`src/rtl/pc_con_pila.sv`:
```
// ============================================================================
// Module      : pc_con_pila
// Description : Fetch-stage program counter with an internal incrementer,
//               branch/jump redirect and a circular return-address stack
//               with full/empty flags and a sticky overflow/underflow flag.
// Revision    : 1.0 - initial release
// ============================================================================
`default_nettype none

module pc_con_pila #(
  parameter int ANCHO_PC     = 11,
  parameter int PROF_PILA    = 4,
  parameter int VECTOR_RESET = 0,
  parameter int INCREMENTO   = 1
) (
  input  logic                           clock,
  input  logic                           reset,
  input  logic                           enable_pc,
  input  logic                           salto,
  input  logic                           llamada,
  input  logic                           retorno,
  input  logic [ANCHO_PC-1:0]            destino_salto,
  output logic [ANCHO_PC-1:0]            pc_actual,
  output logic [ANCHO_PC-1:0]            pc_secuencial,
  output logic                           pila_vacia,
  output logic                           pila_llena,
  output logic [$clog2(PROF_PILA):0]     profundidad,
  output logic                           desborde
);

  // Pointer width; the pointer indexes the next free slot and wraps modulo
  // PROF_PILA, which makes a push on a full stack overwrite the oldest entry.
  localparam int PW = $clog2(PROF_PILA);

  localparam logic [ANCHO_PC-1:0] C_VECTOR_RESET = ANCHO_PC'(VECTOR_RESET);
  localparam logic [ANCHO_PC-1:0] C_INCREMENTO   = ANCHO_PC'(INCREMENTO);
  localparam logic [PW:0]         C_LLENA        = (PW+1)'(PROF_PILA);
  localparam logic [PW-1:0]       C_UNO_SP       = PW'(1);
  localparam logic [PW:0]         C_UNO_CNT      = (PW+1)'(1);

  logic [ANCHO_PC-1:0] pc_q, pc_d;
  logic [PW-1:0]       sp_q, sp_d;
  logic [PW:0]         cnt_q, cnt_d;
  logic                ovf_q, ovf_d;
  logic [ANCHO_PC-1:0] pila_q [PROF_PILA];

  logic [ANCHO_PC-1:0] sec;
  logic [PW-1:0]       tope_idx;
  logic                vacia;
  logic                llena;
  logic                push;

  assign sec      = pc_q + C_INCREMENTO;
  assign tope_idx = sp_q - C_UNO_SP;
  assign vacia    = (cnt_q == '0);
  assign llena    = (cnt_q == C_LLENA);

  // Next-state selection: retorno > llamada > salto > sequential, all gated by enable_pc.
  always_comb begin
    pc_d  = pc_q;
    sp_d  = sp_q;
    cnt_d = cnt_q;
    ovf_d = ovf_q;
    push  = 1'b0;
    if (enable_pc) begin
      if (retorno) begin
        if (!vacia) begin
          pc_d  = pila_q[tope_idx];
          sp_d  = tope_idx;
          cnt_d = cnt_q - C_UNO_CNT;
        end else begin
          pc_d  = sec;
          ovf_d = 1'b1;
        end
      end else if (llamada) begin
        pc_d = destino_salto;
        push = 1'b1;
        sp_d = sp_q + C_UNO_SP;
        if (llena) begin
          ovf_d = 1'b1;
        end else begin
          cnt_d = cnt_q + C_UNO_CNT;
        end
      end else if (salto) begin
        pc_d = destino_salto;
      end else begin
        pc_d = sec;
      end
    end
  end

  // PC, stack pointer, entry count and sticky overflow registers.
  always_ff @(posedge clock) begin
    if (reset) begin
      pc_q  <= C_VECTOR_RESET;
      sp_q  <= '0;
      cnt_q <= '0;
      ovf_q <= 1'b0;
    end else begin
      pc_q  <= pc_d;
      sp_q  <= sp_d;
      cnt_q <= cnt_d;
      ovf_q <= ovf_d;
    end
  end

  // Return-address storage; contents need no reset, only the write is gated.
  always_ff @(posedge clock) begin
    if (!reset && push) begin
      pila_q[sp_q] <= sec;
    end
  end

  assign pc_actual     = pc_q;
  assign pc_secuencial = sec;
  assign pila_vacia    = vacia;
  assign pila_llena    = llena;
  assign profundidad   = cnt_q;
  assign desborde      = ovf_q;

endmodule

`default_nettype wire

```
`config.mk`:
```
export PLATFORM = asap7
export DESIGN_NAME = pc_con_pila
export DESIGN_NICKNAME = d
export VERILOG_FILES = /design/src/rtl/pc_con_pila.sv
export SDC_FILE = /design/constraint.sdc
export NUM_CORES = 1
export LEC_CHECK = 0
export ABC_AREA = 1
export BUFFER_PORTS_ARGS = -buffer_cell BUFx2_ASAP7_75t_R
export CAP_MARGIN = 15
export CELL_PAD_IN_SITES_DETAIL_PLACEMENT = 0
export CELL_PAD_IN_SITES_GLOBAL_PLACEMENT = 2
export CORE_MARGIN = 2
export CORE_UTILIZATION = 35
export CORNER = TC
export DETAILED_ROUTE_END_ITERATION = 10
export PLACE_DENSITY_LB_ADDON = 0.1
export REMOVE_ABC_BUFFERS = 1
export SKIP_LAST_GASP = 1
export SLEW_MARGIN = 30
export SYNTH_ARGS = -nofsm -noshare
export SYNTH_HDL_FRONTEND = slang
export SYNTH_SLANG_ARGS = --single-unit
```
`constraint.sdc`:
```
# times in ps, capacitances in fF
create_clock -name clock -period 230 [get_ports clock]
set_input_delay 23 -clock clock [delete_from_list [all_inputs] [get_ports clock]]
set_output_delay 23 -clock clock [all_outputs]
set_load 1 [all_outputs]
```
`asap7_excerpts/config.mk`:
```
# Excerpt of asap7/config.mk
# A value set with ?= is a default, which the design's own settings replace.
export DONT_USE_CELLS          = *x1p*_ASAP7* *xp*_ASAP7*
export DONT_USE_CELLS          += SDF* ICG*
export PLACE_DENSITY ?= 0.60
export MIN_ROUTING_LAYER       ?= M2
export MIN_CLK_ROUTING_LAYER   ?= M4
export MAX_ROUTING_LAYER       ?= M7
```
`asap7_excerpts/tech.lef`:
```
# Excerpt of asap7/lef/asap7_tech_1x_201209.lef
LAYER M2
  TYPE ROUTING ;
  DIRECTION HORIZONTAL ;
  WIDTH 0.018 ;
  PITCH 0.045 0.036 ;
END M2
LAYER M3
  TYPE ROUTING ;
  DIRECTION VERTICAL ;
  PITCH 0.036 ;
  WIDTH 0.018 ;
END M3
LAYER M4
  TYPE ROUTING ;
  DIRECTION HORIZONTAL ;
  PITCH 0.048 ;
  WIDTH 0.024 ;
END M4
LAYER M5
  TYPE ROUTING ;
  DIRECTION VERTICAL ;
  PITCH 0.048 ;
  WIDTH 0.024 ;
END M5
LAYER M6
  TYPE ROUTING ;
  DIRECTION HORIZONTAL ;
  PITCH 0.064 ;
  WIDTH 0.032 ;
END M6
LAYER M7
  TYPE ROUTING ;
  DIRECTION VERTICAL ;
  PITCH 0.064 ;
  WIDTH 0.032 ;
  TYPE ROUTING ;
  DIRECTION VERTICAL ;
END M7
# Excerpt of asap7/lef/asap7sc7p5t_28_R_1x_220121a.lef
SITE asap7sc7p5t
  CLASS CORE ;
  SIZE 0.054 BY 0.270 ;
END asap7sc7p5t
```
`asap7_excerpts/setRC.tcl`:
```
# Excerpt of asap7/setRC.tcl
# kohm/um and fF/um, for estimates until the routed wires are extracted.
set_layer_rc -layer M2 -resistance 4.62311E-02 -capacitance 1.84542E-01
set_layer_rc -layer M3 -resistance 3.63251E-02 -capacitance 1.53955E-01
set_layer_rc -layer M4 -resistance 2.03083E-02 -capacitance 1.89434E-01
set_layer_rc -layer M5 -resistance 1.93005E-02 -capacitance 1.71593E-01
set_layer_rc -layer M6 -resistance 1.18619E-02 -capacitance 1.76146E-01
set_layer_rc -layer M7 -resistance 1.25311E-02 -capacitance 1.47030E-01
set_wire_rc -signal -resistance 3.23151E-02 -capacitance 1.73323E-01
set_wire_rc -clock -resistance 5.13971E-02 -capacitance 1.44549E-01
```
`asap7_excerpts/cells.lib`:
```
/* Excerpt of the cell library that the flow read, with its values unchanged. Cells: for some kinds
   of gate, the type with the most total area after synthesis (run 1). It also covers part of the
   worst setup path after layout (run 1). Delay tables are given for some arcs of that path. Further
   tables are examples, with their first few index points only. Units and nominal conditions, the
   same in each file, are given once. Everything else is left out. */
/* asap7/lib/NLDM/asap7sc7p5t_AO_RVT_TT_nldm_211120.lib.gz */
library (asap7sc7p5t_AO_RVT_TT_nldm_211120) {
  delay_model : table_lookup;
  capacitive_load_unit (1,ff);
  leakage_power_unit : "1pW";
  time_unit : "1ps";
  voltage_unit : "1V";
  nom_temperature : 25;
  nom_voltage : 0.7;
  operating_conditions (PVT_0P7V_25C) {
    process : 1;
    temperature : 25;
    voltage : 0.7;
  }
  cell (AO21x1_ASAP7_75t_R) {
    area : 0.08748;
    leakage_power () {
      value : 121.333;
    }
    pin (Y) {
      direction : output;
      function : "(A1 * A2) + (B)";
      max_capacitance : 46.08;
    }
    pin (A1) {
      direction : input;
      capacitance : 0.556025;
    }
    pin (A2) {
      direction : input;
      capacitance : 0.57002;
    }
    pin (B) {
      direction : input;
      capacitance : 0.570737;
    }
  }
}
/* asap7/lib/NLDM/asap7sc7p5t_INVBUF_RVT_TT_nldm_220122.lib.gz */
library (asap7sc7p5t_INVBUF_RVT_TT_nldm_211120) {
  cell (INVx1_ASAP7_75t_R) {
    area : 0.04374;
    leakage_power () {
      value : 51.1588;
    }
    pin (Y) {
      direction : output;
      function : "!A";
      max_capacitance : 46.08;
    }
    pin (A) {
      direction : input;
      capacitance : 0.619928;
    }
  }
}
/* asap7/lib/NLDM/asap7sc7p5t_OA_RVT_TT_nldm_211120.lib.gz */
library (asap7sc7p5t_OA_RVT_TT_nldm_211120) {
  cell (OAI21x1_ASAP7_75t_R) {
    area : 0.11664;
    leakage_power () {
      value : 140.085;
    }
    pin (Y) {
      direction : output;
      function : "(!A1 * !A2) + (!B)";
      max_capacitance : 46.08;
    }
    pin (A1) {
      direction : input;
      capacitance : 1.1124;
    }
    pin (A2) {
      direction : input;
      capacitance : 0.952497;
    }
    pin (B) {
      direction : input;
      capacitance : 1.25069;
    }
  }
}
/* asap7/lib/NLDM/asap7sc7p5t_SEQ_RVT_TT_nldm_220123.lib */
library (asap7sc7p5t_SEQ_RVT_TT_nldm_220123) {
  power_lut_template (passive_power_template_7x1) {
    variable_1 : input_transition_time;
  }
  cell (DFFHQNx1_ASAP7_75t_R) {
    area : 0.2916;
    leakage_power () {
      value : 229.737;
    }
    pin (QN) {
      direction : output;
      function : "IQN";
      max_capacitance : 46.08;
    }
    pin (CLK) {
      direction : input;
      capacitance : 0.474736;
      internal_power () {
        when : "(!D * !QN)";
        fall_power (passive_power_template_7x1) {
          index_1 ("5, 10, 20");
          values ( \
            "0.573837, 0.570405, 0.564506" \
          );
        }
      }
    }
    pin (D) {
      direction : input;
      capacitance : 0.558822;
    }
    ff (IQN,IQNN) {
      clocked_on : "CLK";
      next_state : "!D";
    }
  }
}
/* asap7/lib/NLDM/asap7sc7p5t_SIMPLE_RVT_TT_nldm_211120.lib.gz */
library (asap7sc7p5t_SIMPLE_RVT_TT_nldm_211120) {
  lu_table_template (delay_template_7x7_x1) {
    variable_1 : input_net_transition;
    variable_2 : total_output_net_capacitance;
  }
  cell (NAND2x1_ASAP7_75t_R) {
    area : 0.08748;
    pin (Y) {
      direction : output;
      function : "(!A) + (!B)";
      max_capacitance : 46.08;
      timing () {
        related_pin : "B";
        timing_sense : negative_unate;
        timing_type : combinational;
        cell_rise (delay_template_7x7_x1) {
          index_1 ("5, 10, 20, 40, 80, 160, 320");
          index_2 ("0.72, 1.44, 2.88, 5.76, 11.52, 23.04, 46.08");
          values ( \
            "8.419, 11.4826, 17.3441, 28.825, 51.5979, 97.0323, 187.847", \
            "10.162, 13.1686, 19.0423, 30.5922, 53.3917, 98.8044, 189.635", \
            "13.3084, 16.7799, 22.6515, 34.1504, 57.0868, 102.469, 193.251", \
            "17.7759, 22.5123, 29.8862, 41.8162, 64.6018, 110.272, 200.694", \
            "24.1527, 30.6965, 40.686, 55.8825, 79.3889, 124.63, 215.237", \
            "33.4962, 42.2914, 56.0224, 77.1194, 108.249, 155.287, 246.146", \
            "47.5216, 58.9688, 78.0247, 106.629, 149.89, 212.137, 307.112" \
          );
        }
      }
    }
    pin (A) {
      direction : input;
      capacitance : 0.990183;
    }
    pin (B) {
      direction : input;
      capacitance : 0.990331;
    }
  }
  cell (NOR2x1_ASAP7_75t_R) {
    area : 0.08748;
    leakage_power () {
      value : 82.0628;
    }
    pin (Y) {
      direction : output;
      function : "(!A * !B)";
      max_capacitance : 46.08;
      timing () {
        related_pin : "B";
        timing_sense : negative_unate;
        timing_type : combinational;
        cell_fall (delay_template_7x7_x1) {
          index_1 ("5, 10, 20, 40, 80, 160, 320");
          index_2 ("0.72, 1.44, 2.88, 5.76, 11.52, 23.04, 46.08");
          values ( \
            "7.43746, 9.9339, 14.7059, 24.0768, 42.7838, 80.1094, 154.764", \
            "9.06089, 11.5417, 16.4448, 25.7787, 44.5342, 81.8424, 156.466", \
            "11.6821, 14.8341, 19.867, 29.299, 48.0189, 85.2409, 159.968", \
            "15.2783, 19.5744, 26.2043, 36.3938, 55.0684, 92.5107, 166.811", \
            "20.1884, 25.9605, 35.1044, 48.7026, 69.7167, 107.044, 181.205", \
            "26.9752, 34.8514, 47.2917, 66.0905, 94.0984, 135.964, 210.14", \
            "36.3657, 47.0843, 63.6853, 89.4632, 127.108, 184.665, 268.804" \
          );
        }
      }
    }
    pin (A) {
      direction : input;
      capacitance : 1.00136;
    }
    pin (B) {
      direction : input;
      capacitance : 1.01718;
    }
  }
  cell (OR2x2_ASAP7_75t_R) {
    area : 0.08748;
    pin (Y) {
      direction : output;
      function : "(A) + (B)";
      max_capacitance : 92.16;
      timing () {
        related_pin : "A";
        timing_sense : positive_unate;
        timing_type : combinational;
        cell_rise (delay_template_7x7_x1) {
          index_1 ("5, 10, 20, 40, 80, 160, 320");
          index_2 ("1.44, 2.88, 5.76, 11.52, 23.04, 46.08, 92.16");
          values ( \
            "18.6901, 22.0981, 28.1946, 39.828, 62.7458, 108.406, 199.599", \
            "20.4722, 23.8963, 29.9956, 41.6585, 64.5177, 110.19, 201.386", \
            "23.8738, 27.2537, 33.3505, 44.9818, 67.9109, 113.58, 204.769", \
            "29.8404, 33.2585, 39.3659, 51.0192, 73.9424, 119.623, 210.833", \
            "38.0545, 41.5903, 47.7519, 59.4375, 82.4002, 128.119, 219.318", \
            "49.3226, 53.1537, 59.5114, 71.1667, 94.0914, 140.148, 231.045", \
            "64.564, 68.8534, 75.5982, 87.3846, 110.06, 155.715, 246.854" \
          );
        }
      }
    }
    pin (A) {
      direction : input;
      capacitance : 0.506717;
    }
    pin (B) {
      direction : input;
      capacitance : 0.520764;
    }
  }
}
```
The excerpt's cells in the synthesized netlist (run 1)
Instances and area: DFFHQNx1 (count 61, area 17.788 um^2); NOR2x1 (count 50, area 4.374 um^2); AO21x1 (count 34, area 2.974 um^2); OAI21x1 (count 21, area 2.449 um^2); INVx1 (count 44, area 1.925 um^2); NAND2x1 (count 20, area 1.750 um^2); OR2x2 (count 1, area 0.087 um^2); types not in the excerpt (27) (count 162, area 19.741 um^2); total (count 393, area 51.088 um^2).

Worst setup path after layout (run 1), arc by arc
With extracted wires. A load is pins plus wire; the timer also models wire resistance, so a delay can differ from the table's value at that load.

Path type: reg2out. Launch clock arrival: 63.5 ps.

Arcs: DFFHQNx1 (timing arc CLK->QN, transitions rise->rise, input wire delay 0.0 ps, input slew 23.8 ps, load 1.91 fF, arc delay 60.3 ps); NOR2x1 (timing arc B->Y, transitions rise->fall, input wire delay 0.2 ps, input slew 29.2 ps, load 2.55 fF, arc delay 21.3 ps); NAND2x1 (timing arc B->Y, transitions fall->rise, input wire delay 0.4 ps, input slew 25.9 ps, load 2.68 fF, arc delay 23.8 ps); NOR2x2 (timing arc A->Y, transitions rise->fall, input wire delay 0.2 ps, input slew 31.7 ps, load 4.38 fF, arc delay 22.4 ps); AND2x4 (timing arc A->Y, transitions fall->fall, input wire delay 0.3 ps, input slew 24.8 ps, load 4.15 fF, arc delay 27.6 ps); NOR2x2 (timing arc B->Y, transitions fall->rise, input wire delay 0.2 ps, input slew 12.4 ps, load 1.83 fF, arc delay 11.3 ps); OR2x2 (timing arc A->Y, transitions rise->rise, input wire delay 0.3 ps, input slew 18.0 ps, load 0.80 fF, arc delay 21.7 ps); BUFx3 (timing arc A->Y, transitions rise->rise, input wire delay 0.1 ps, input slew 8.5 ps, load 1.17 fF, arc delay 16.1 ps).

Data arrival time: 269.8 ps. Data required time: 207.0 ps. Setup slack: -62.8 ps.

==> metrics.txt, run 1 <==
result of the run=complete, but fails checks; violations in the final reports=setup timing; register clock-pin slew on the reported worst setup and hold paths=24 ps; sink count of the clock tree=61; Post-Synthesis Cell Area=51.1 sq um; maximum buffer depth of the clock tree=2; Syn-to-layout area delta=31.0%; Critical Path RT=207 ps; stage delay of the slowest cell on the critical path=60 ps; final setup skew=3.96 ps; sequential cell area=17.8 sq um; stages on the worst setup path=7; worst path arrival time=270 ps; Cells on Worst Hold Path=5; classification of the worst-slack hold path=in -> reg; startpoint of the most critical setup path=pc_actual[4]; number of top-level pins=45; Pwr Density=18600 nW/um^2; Final Hold Viols=0; Crit Reg-Reg Startpoint=pc_actual[4]; most repeated library cell on the critical path=NOR2x2; critical hold path startpoint=destino_salto[4]; clock buffer count from CTS=9; setup violation total in the final timing report=25; initial cell density of the core=35.9%; Worst setup EP type=primary output; post-synthesis register bit count=61; kind of launch point of the worst setup path=register; first-pass iteration count of the detailed router=3; Worst path top cell family by delay=simple AND/OR/NAND/NOR gates; portion of the post-synthesis area used by sequential elements=34.8%; number of DRC violations after detailed-routing iteration 0=57; Final HPWL DP=969 um; clock root buffer=BUFx4; critical path class=reg -> out; Die W=16.1 um; cells along the critical path=NOR2x1, NAND2x1, NOR2x2, AND2x4, NOR2x2, OR2x2, BUFx3; Max FO, Critical Path=5; pin count of the biggest net entering global routing=22; maximum ir drop on the vdd rail=3.31 mV; achievable clock frequency=3410 MHz; die height=16.1 um; source-to-sink clock delay at the later pin of the worst-skew pair=64 ps; wire length the detailed router placed on M2=584 um; post-route minimum period=293 ps; all-layer global routing usage=6.00%; number of global-route vias before repair=3517; post-synthesis area per instance=0.130 sq um; Port Buffer Count=44; final weighted congestion in routability-driven placement=0.551; final count of pins violating max slew=0; placeable core region=142 sq um; Max Used Layer=M5; setup TNS after final layout=-700 ps; unrepaired setup endpoints after global routing=yes; master of the slowest instance on the critical path=DFFHQNx1; Area contributors post-synth=DFFHQNx1, NOR2x1, AO21x1, AOI21x1, OAI21x1; GRT overflow=0; number of fillers in the final layout=796; leading cell type in the layout, fill and taps excluded=BUFx3; M4 Wirelength=82 um; fraction of layout instances using a drive strength above 1=47.6%; total die area=259 sq um; Final Instance Count excl. Fillers=617; Worst Max-Slew Pin Slew=118 ps; routed via count divided by cell count=6.17; number of nets in the layout=541; Yosys top cell by area=DFFHQNx1; count of cells along the worst register-to-register path=10; leading cell types in the layout, fill and taps excluded=BUFx3, DFFHQNx1, NOR2x1; maximum level of the CTS H-tree=3; detailed-route wire length=1280 um; ANT nets after route=0; count of yosys warnings during synthesis=1; leakage power=64.2 nW; area share of the leading cell type in the synthesized netlist=34.8%; residual DRC count=0; num rows=44; hold_ws=2.75 ps; number of maximum-capacitance violations=0; fin worst setup slack=-62.8 ps; Register-to-Register Setup Slack=-26 ps; number of distinct library cell variants in the gate-level netlist after synthesis=34; vias post-DR=3809; DR WL/cell=2.07 um; Multi-input gate area=29.0 sq um; period utilization=127%; cell count after synthesis=393; wire length of the first global-routing pass=1930 um; M3 wire len=577 um; Max-Slew Margin vs Limit=63.2%; Antenna Cells=0; clock tree from TritonCTS=built; cell total after placement=563; count of buffering cells on the critical path with inverters included=1
metrics by stage:
stage / total power [mW] / setup WS (ps) / instance area, sq um / utilization [%]
2_1_floorplan: 0.826 / -26.9 / 48.9 / -
3_3_place_gp: 0.937 / -5.66 / 60.2 / 42.3
3_5_place_dp: 0.937 / -6.16 / 60.2 / 42.3
4_1_cts: 1.23 / -67.0 / 64.3 / 45.1
5_1_grt: 1.29 / -78.6 / 66.9 / 47.0
6_report: 1.24 / -62.8 / 66.9 / 47.0
worst paths after layout:
kind	endpoint
max reg2reg	pc_actual[9]
min	pc_actual[4]
max	pc_secuencial[10]
min reg2reg	pila_q[0][10]
synth_stat cells:
cell and instances:
DFFHQNx1 61, NOR2x1 50, INVx1 44, AO21x1 34, AOI21x1 25, AO21x2 22
OAI21x1 21, NAND2x1 20, AND3x1 12, OA21x2 12, XOR2x2 9, NOR2x2 8
OAI22x1 8, AND2x4 7, INVx2 7, NAND3x1 6, OA22x2 6, AND2x2 5
AOI22x1 5, BUFx2 5, BUFx3 4, BUFx6f 4, NAND2x2 4, BUFx12f 3
AO22x1 2, AND4x1 1, AOI211x1 1, AOI221x1 1, BUFx4f 1, INVx3 1
INVx6 1, NAND3x2 1, OR2x2 1, OR3x1 1
worst register-to-register path, delay by kind of cell, from the launching register on:
family	cells	stage delay, ps
AND/OR/NAND/NOR	4	83
AO/OA/AOI/OAI	3	46
flip-flops	1	60
buffers and inverters	3	63
routing by layer:
| layer | vias to the layer above | track usage (%) |
|---|---|---|
| M3 | 142 | 11.0 |
| M2 | 2079 | 14.0 |
| M4 | 32 | 2.28 |
| M7 | - | 0 |
| M6 | 0 | 0 |
| M5 | 0 | 1.97 |
| M1 | 1556 | - |
final cells by class:
| class | instances | share of cell area [%] |
|---|---|---|
| clock inverter | 5 | 0.697 |
| inverter | 53 | 4.01 |
| multi-input combinational | 262 | 43.4 |
| tap | 88 | 3.83 |
| clock buffer | 11 | 2.33 |
| timing repair buffer | 137 | 19.2 |
| sequential | 61 | 26.6 |
where the power goes:
group          switching (mW)  internal [mW]  leakage (nW)
Clock                   0.138          0.143          2.66
Combinational           0.205          0.239          47.8
Sequential             0.0642          0.453          13.8
Total                   0.407          0.836          64.2
registers in the layout (all words and copies together), names as in the netlist:
signal,count
pc_actual,11
desborde,1
profundidad,3
pila_q,44
sp_q,2
cell families (layout without fill, tap and decap cells):
family	count (synthesis)	after routing	synth area share [%]
buf+inv	70	206	9.25
xor+xnor	9	9	2.83
compound gates	137	137	29.8
simple gates	116	116	23.3
flops	61	61	34.8
what timing repair did:
item	4_1_cts	5_1_grt
endpoints found under the hold margin	10	0
hold buffers	6	0
resized for setup	17	31
pin swaps	13	14
setup buffers	13	19
gates cloned	0	1
endpoints found under the setup margin	21	56
No activity file was read; power rests on OpenSTA's default activity.
==> inputs of run 2 (changes only) <==
--- a/config.mk
+++ b/config.mk
@@ -11,8 +11,9 @@
 export CELL_PAD_IN_SITES_DETAIL_PLACEMENT = 0
 export CELL_PAD_IN_SITES_GLOBAL_PLACEMENT = 2
 export CORE_MARGIN = 2
-export CORE_UTILIZATION = 35
+export CORE_UTILIZATION = 36
 export CORNER = TC
+export CTS_BUF_LIST = BUFx4_ASAP7_75t_R BUFx8_ASAP7_75t_R
 export DETAILED_ROUTE_END_ITERATION = 10
 export PLACE_DENSITY_LB_ADDON = 0.1
 export REMOVE_ABC_BUFFERS = 1
==> metrics.txt, run 2 (synthesis gave the netlist of run 1 again) <==
period utilization=128% (was 127%); Worst setup EP type=primary output (unchanged); maximum ir drop on the vdd rail=5.38 mV (was 3.31 mV); classification of the worst-slack hold path=in -> reg (unchanged); initial cell density of the core=37.2% (was 35.9%); final setup skew=4.16 ps (was 3.96 ps); register ranked first by flip-flop count=pila_q (unchanged); Die W=15.9 um (was 16.1 um); total design power=1.19 mW (was 1.24 mW); Worst Max-Slew Pin Slew=75.6 ps (was 118 ps); Endpoint, Worst Hold=pc_actual[7] (was pc_actual[4]); Register-to-Register Setup Slack=-25 ps (was -26 ps); number of maximum-capacitance violations=0 (unchanged); Pwr Density=17900 nW/um^2 (was 18600 nW/um^2); Worst path top cell family by delay=flip-flops (was simple AND/OR/NAND/NOR gates); cell area after placement=61.0 sq um (was 60.2 sq um); Crit Reg-Reg Startpoint=pc_actual[0] (was pc_actual[4]); Syn-to-layout area delta=30.1% (was 31.0%); total die area=253 sq um (was 259 sq um); number of nets in the layout=540 (was 541); Max FO, Critical Path=4 (was 5); Final Hold Viols=0 (unchanged); leading cell types in the layout, fill and taps excluded=BUFx3, DFFHQNx1, NOR2x1 (unchanged); maximum buffer depth of the clock tree=2 (unchanged); clock root buffer=BUFx4 (unchanged); die height=15.9 um (was 16.1 um); Antenna Cells=0 (unchanged); number of global-route vias before repair=3648 (was 3517); clock buffer count from CTS=9 (unchanged); fin worst setup slack=-63.5 ps (was -62.8 ps); pin count of the biggest net entering global routing=22 (unchanged); result of the run=complete, but fails checks (unchanged); final count of pins violating max slew=0 (unchanged); fraction of layout instances using a drive strength above 1=48.3% (was 47.6%); Port Buffer Count=44 (unchanged); leading cell type in the layout, fill and taps excluded=BUFx3 (unchanged); flip-flop count of the largest register, all copies and words added=44 (unchanged); register clock-pin slew on the reported worst setup and hold paths=23 ps (was 24 ps); GRT overflow=0 (unchanged); DR WL/cell=2.08 um (was 2.07 um); clock tree from TritonCTS=built (unchanged); violations in the final reports=setup timing (unchanged); Cells on Worst Hold Path=3 (was 5); leakage power=63.3 nW (was 64.2 nW); detailed-route wire length=1280 um (about the same); kind of launch point of the worst setup path=register (unchanged); master of the slowest instance on the critical path=DFFHQNx1 (unchanged); placeable core region=137 sq um (was 142 sq um); num rows=43 (was 44); source-to-sink clock delay at the later pin of the worst-skew pair=64 ps (about the same); count of buffering cells on the critical path with inverters included=3 (was 1); unrepaired setup endpoints after global routing=yes (unchanged); count of cells along the worst register-to-register path=10 (unchanged); Final HPWL DP=977 um (was 969 um); vias post-DR=3805 (was 3809); cells along the critical path=NOR2x2, AND3x2, BUFx3, AO21x1, INVx1, BUFx2 (was NOR2x1, NAND2x1, NOR2x2, AND2x4, NOR2x2, OR2x2, BUFx3); post-route minimum period=293 ps (about the same); endpoint of the most critical register-to-register path=pila_q[2][10] (was pc_actual[9]); setup violation total in the final timing report=19 (was 25); Critical Path RT=207 ps (about the same); critical path class=reg -> out (unchanged); residual DRC count=0 (unchanged); final weighted congestion in routability-driven placement=0.553 (was 0.551); wire length of the first global-routing pass=1950 um (was 1930 um); maximum level of the CTS H-tree=3 (unchanged); achievable clock frequency=3410 MHz (about the same); critical hold path startpoint=enable_pc (was destino_salto[4]); number of DRC violations after detailed-routing iteration 0=42 (was 57); routed via count divided by cell count=6.20 (was 6.17); first-pass iteration count of the detailed router=4 (was 3); all-layer global routing usage=6.37% (was 6.00%); sink count of the clock tree=61 (unchanged); ANT nets after route=0 (unchanged); Max-Slew Margin vs Limit=76.4% (was 63.2%); worst path arrival time=270 ps (about the same); stage delay of the slowest cell on the critical path=65 ps (was 60 ps); Layout Cell Area excl Fill=66.5 sq um (was 66.9 sq um); number of top-level pins=45 (unchanged)
## run 2: cell count changes in the layout (fill, tap and decap cells not counted), sizes merged
| cell | before | now |
|---|---|---|
| INV | 58 | 59 |
| BUF | 148 | 146 |
## run 2: power by group
| group | switching [mW] | leakage (nW) | total, mW | internal [mW] |
|---|---|---|---|---|
| Clock | 0.126 | 1.80 | 0.221 | 0.0949 |
| Sequential | 0.0676 | 13.8 | 0.522 | 0.454 |
| Combinational | 0.204 | 47.7 | 0.449 | 0.245 |
| Total | 0.398 | 63.3 | 1.19 | 0.794 |
## run 2: cell type report
cell class,instances,area (sq um)
flip-flops and latches,61,17.8
repair buffers,136,12.7
well taps,86,2.51
fillers,755,70.8
multi-input cells,262,29.1
inverters,53,2.70
clock buffers,10,1.09
clock inverters,6,0.452
## run 2: through the flow
step	std cells	hold WS [ps]	TNS [ps]	setup slack (ps)	util, %
6_report	614	6.64	-617	-63.5	48.4
5_1_grt	614	2.74	-932	-77.0	48.4
4_1_cts	602	2.90	-587	-64.9	47.0
3_5_place_dp	569	52.2	-58.5	-5.42	44.5
3_3_place_gp	569	51.6	-10.2	-3.84	44.5
2_1_floorplan	376	17.7	-853	-26.9	-
## run 2: metal layers
metal	wire [um]	up-vias	GRT usage [%]	part of all wire, %
M1	-	1554	-	-
M2	544	2063	14.4	43
M3	594	159	12.2	47
M4	99	29	2.41	7.8
M5	38	0	2.15	3.0
M6	0	0	0	0
M7	0	-	0	0
## run 2: repair_timing
action	in CTS	in global routing
resized for setup	17	26
endpoints found under the setup margin	39	52
setup buffers	11	14
pin swaps	8	17
endpoints found under the hold margin	7	0
hold buffers	6	0
## run 2: worst max path at each step
stage / startpoint / endpoint / slack [ps] / cells after the start
5_1_grt: pc_actual[0] / pc_secuencial[7] / -77 / 6
2_1_floorplan: sp_q[1] / pila_q[1][7] / -27 / 6
4_1_cts: pc_actual[0] / pc_secuencial[7] / -65 / 6
3_3_place_gp: profundidad[2] / profundidad[1] / -4 / 8
3_5_place_dp: profundidad[2] / profundidad[1] / -5 / 8
6_report: pc_actual[0] / pc_secuencial[7] / -63 / 6
## run 2: tightest hold or removal path: cells and delay by family
family	cells	cell delay, ps
buf+inv	2	46
compound gates	1	14
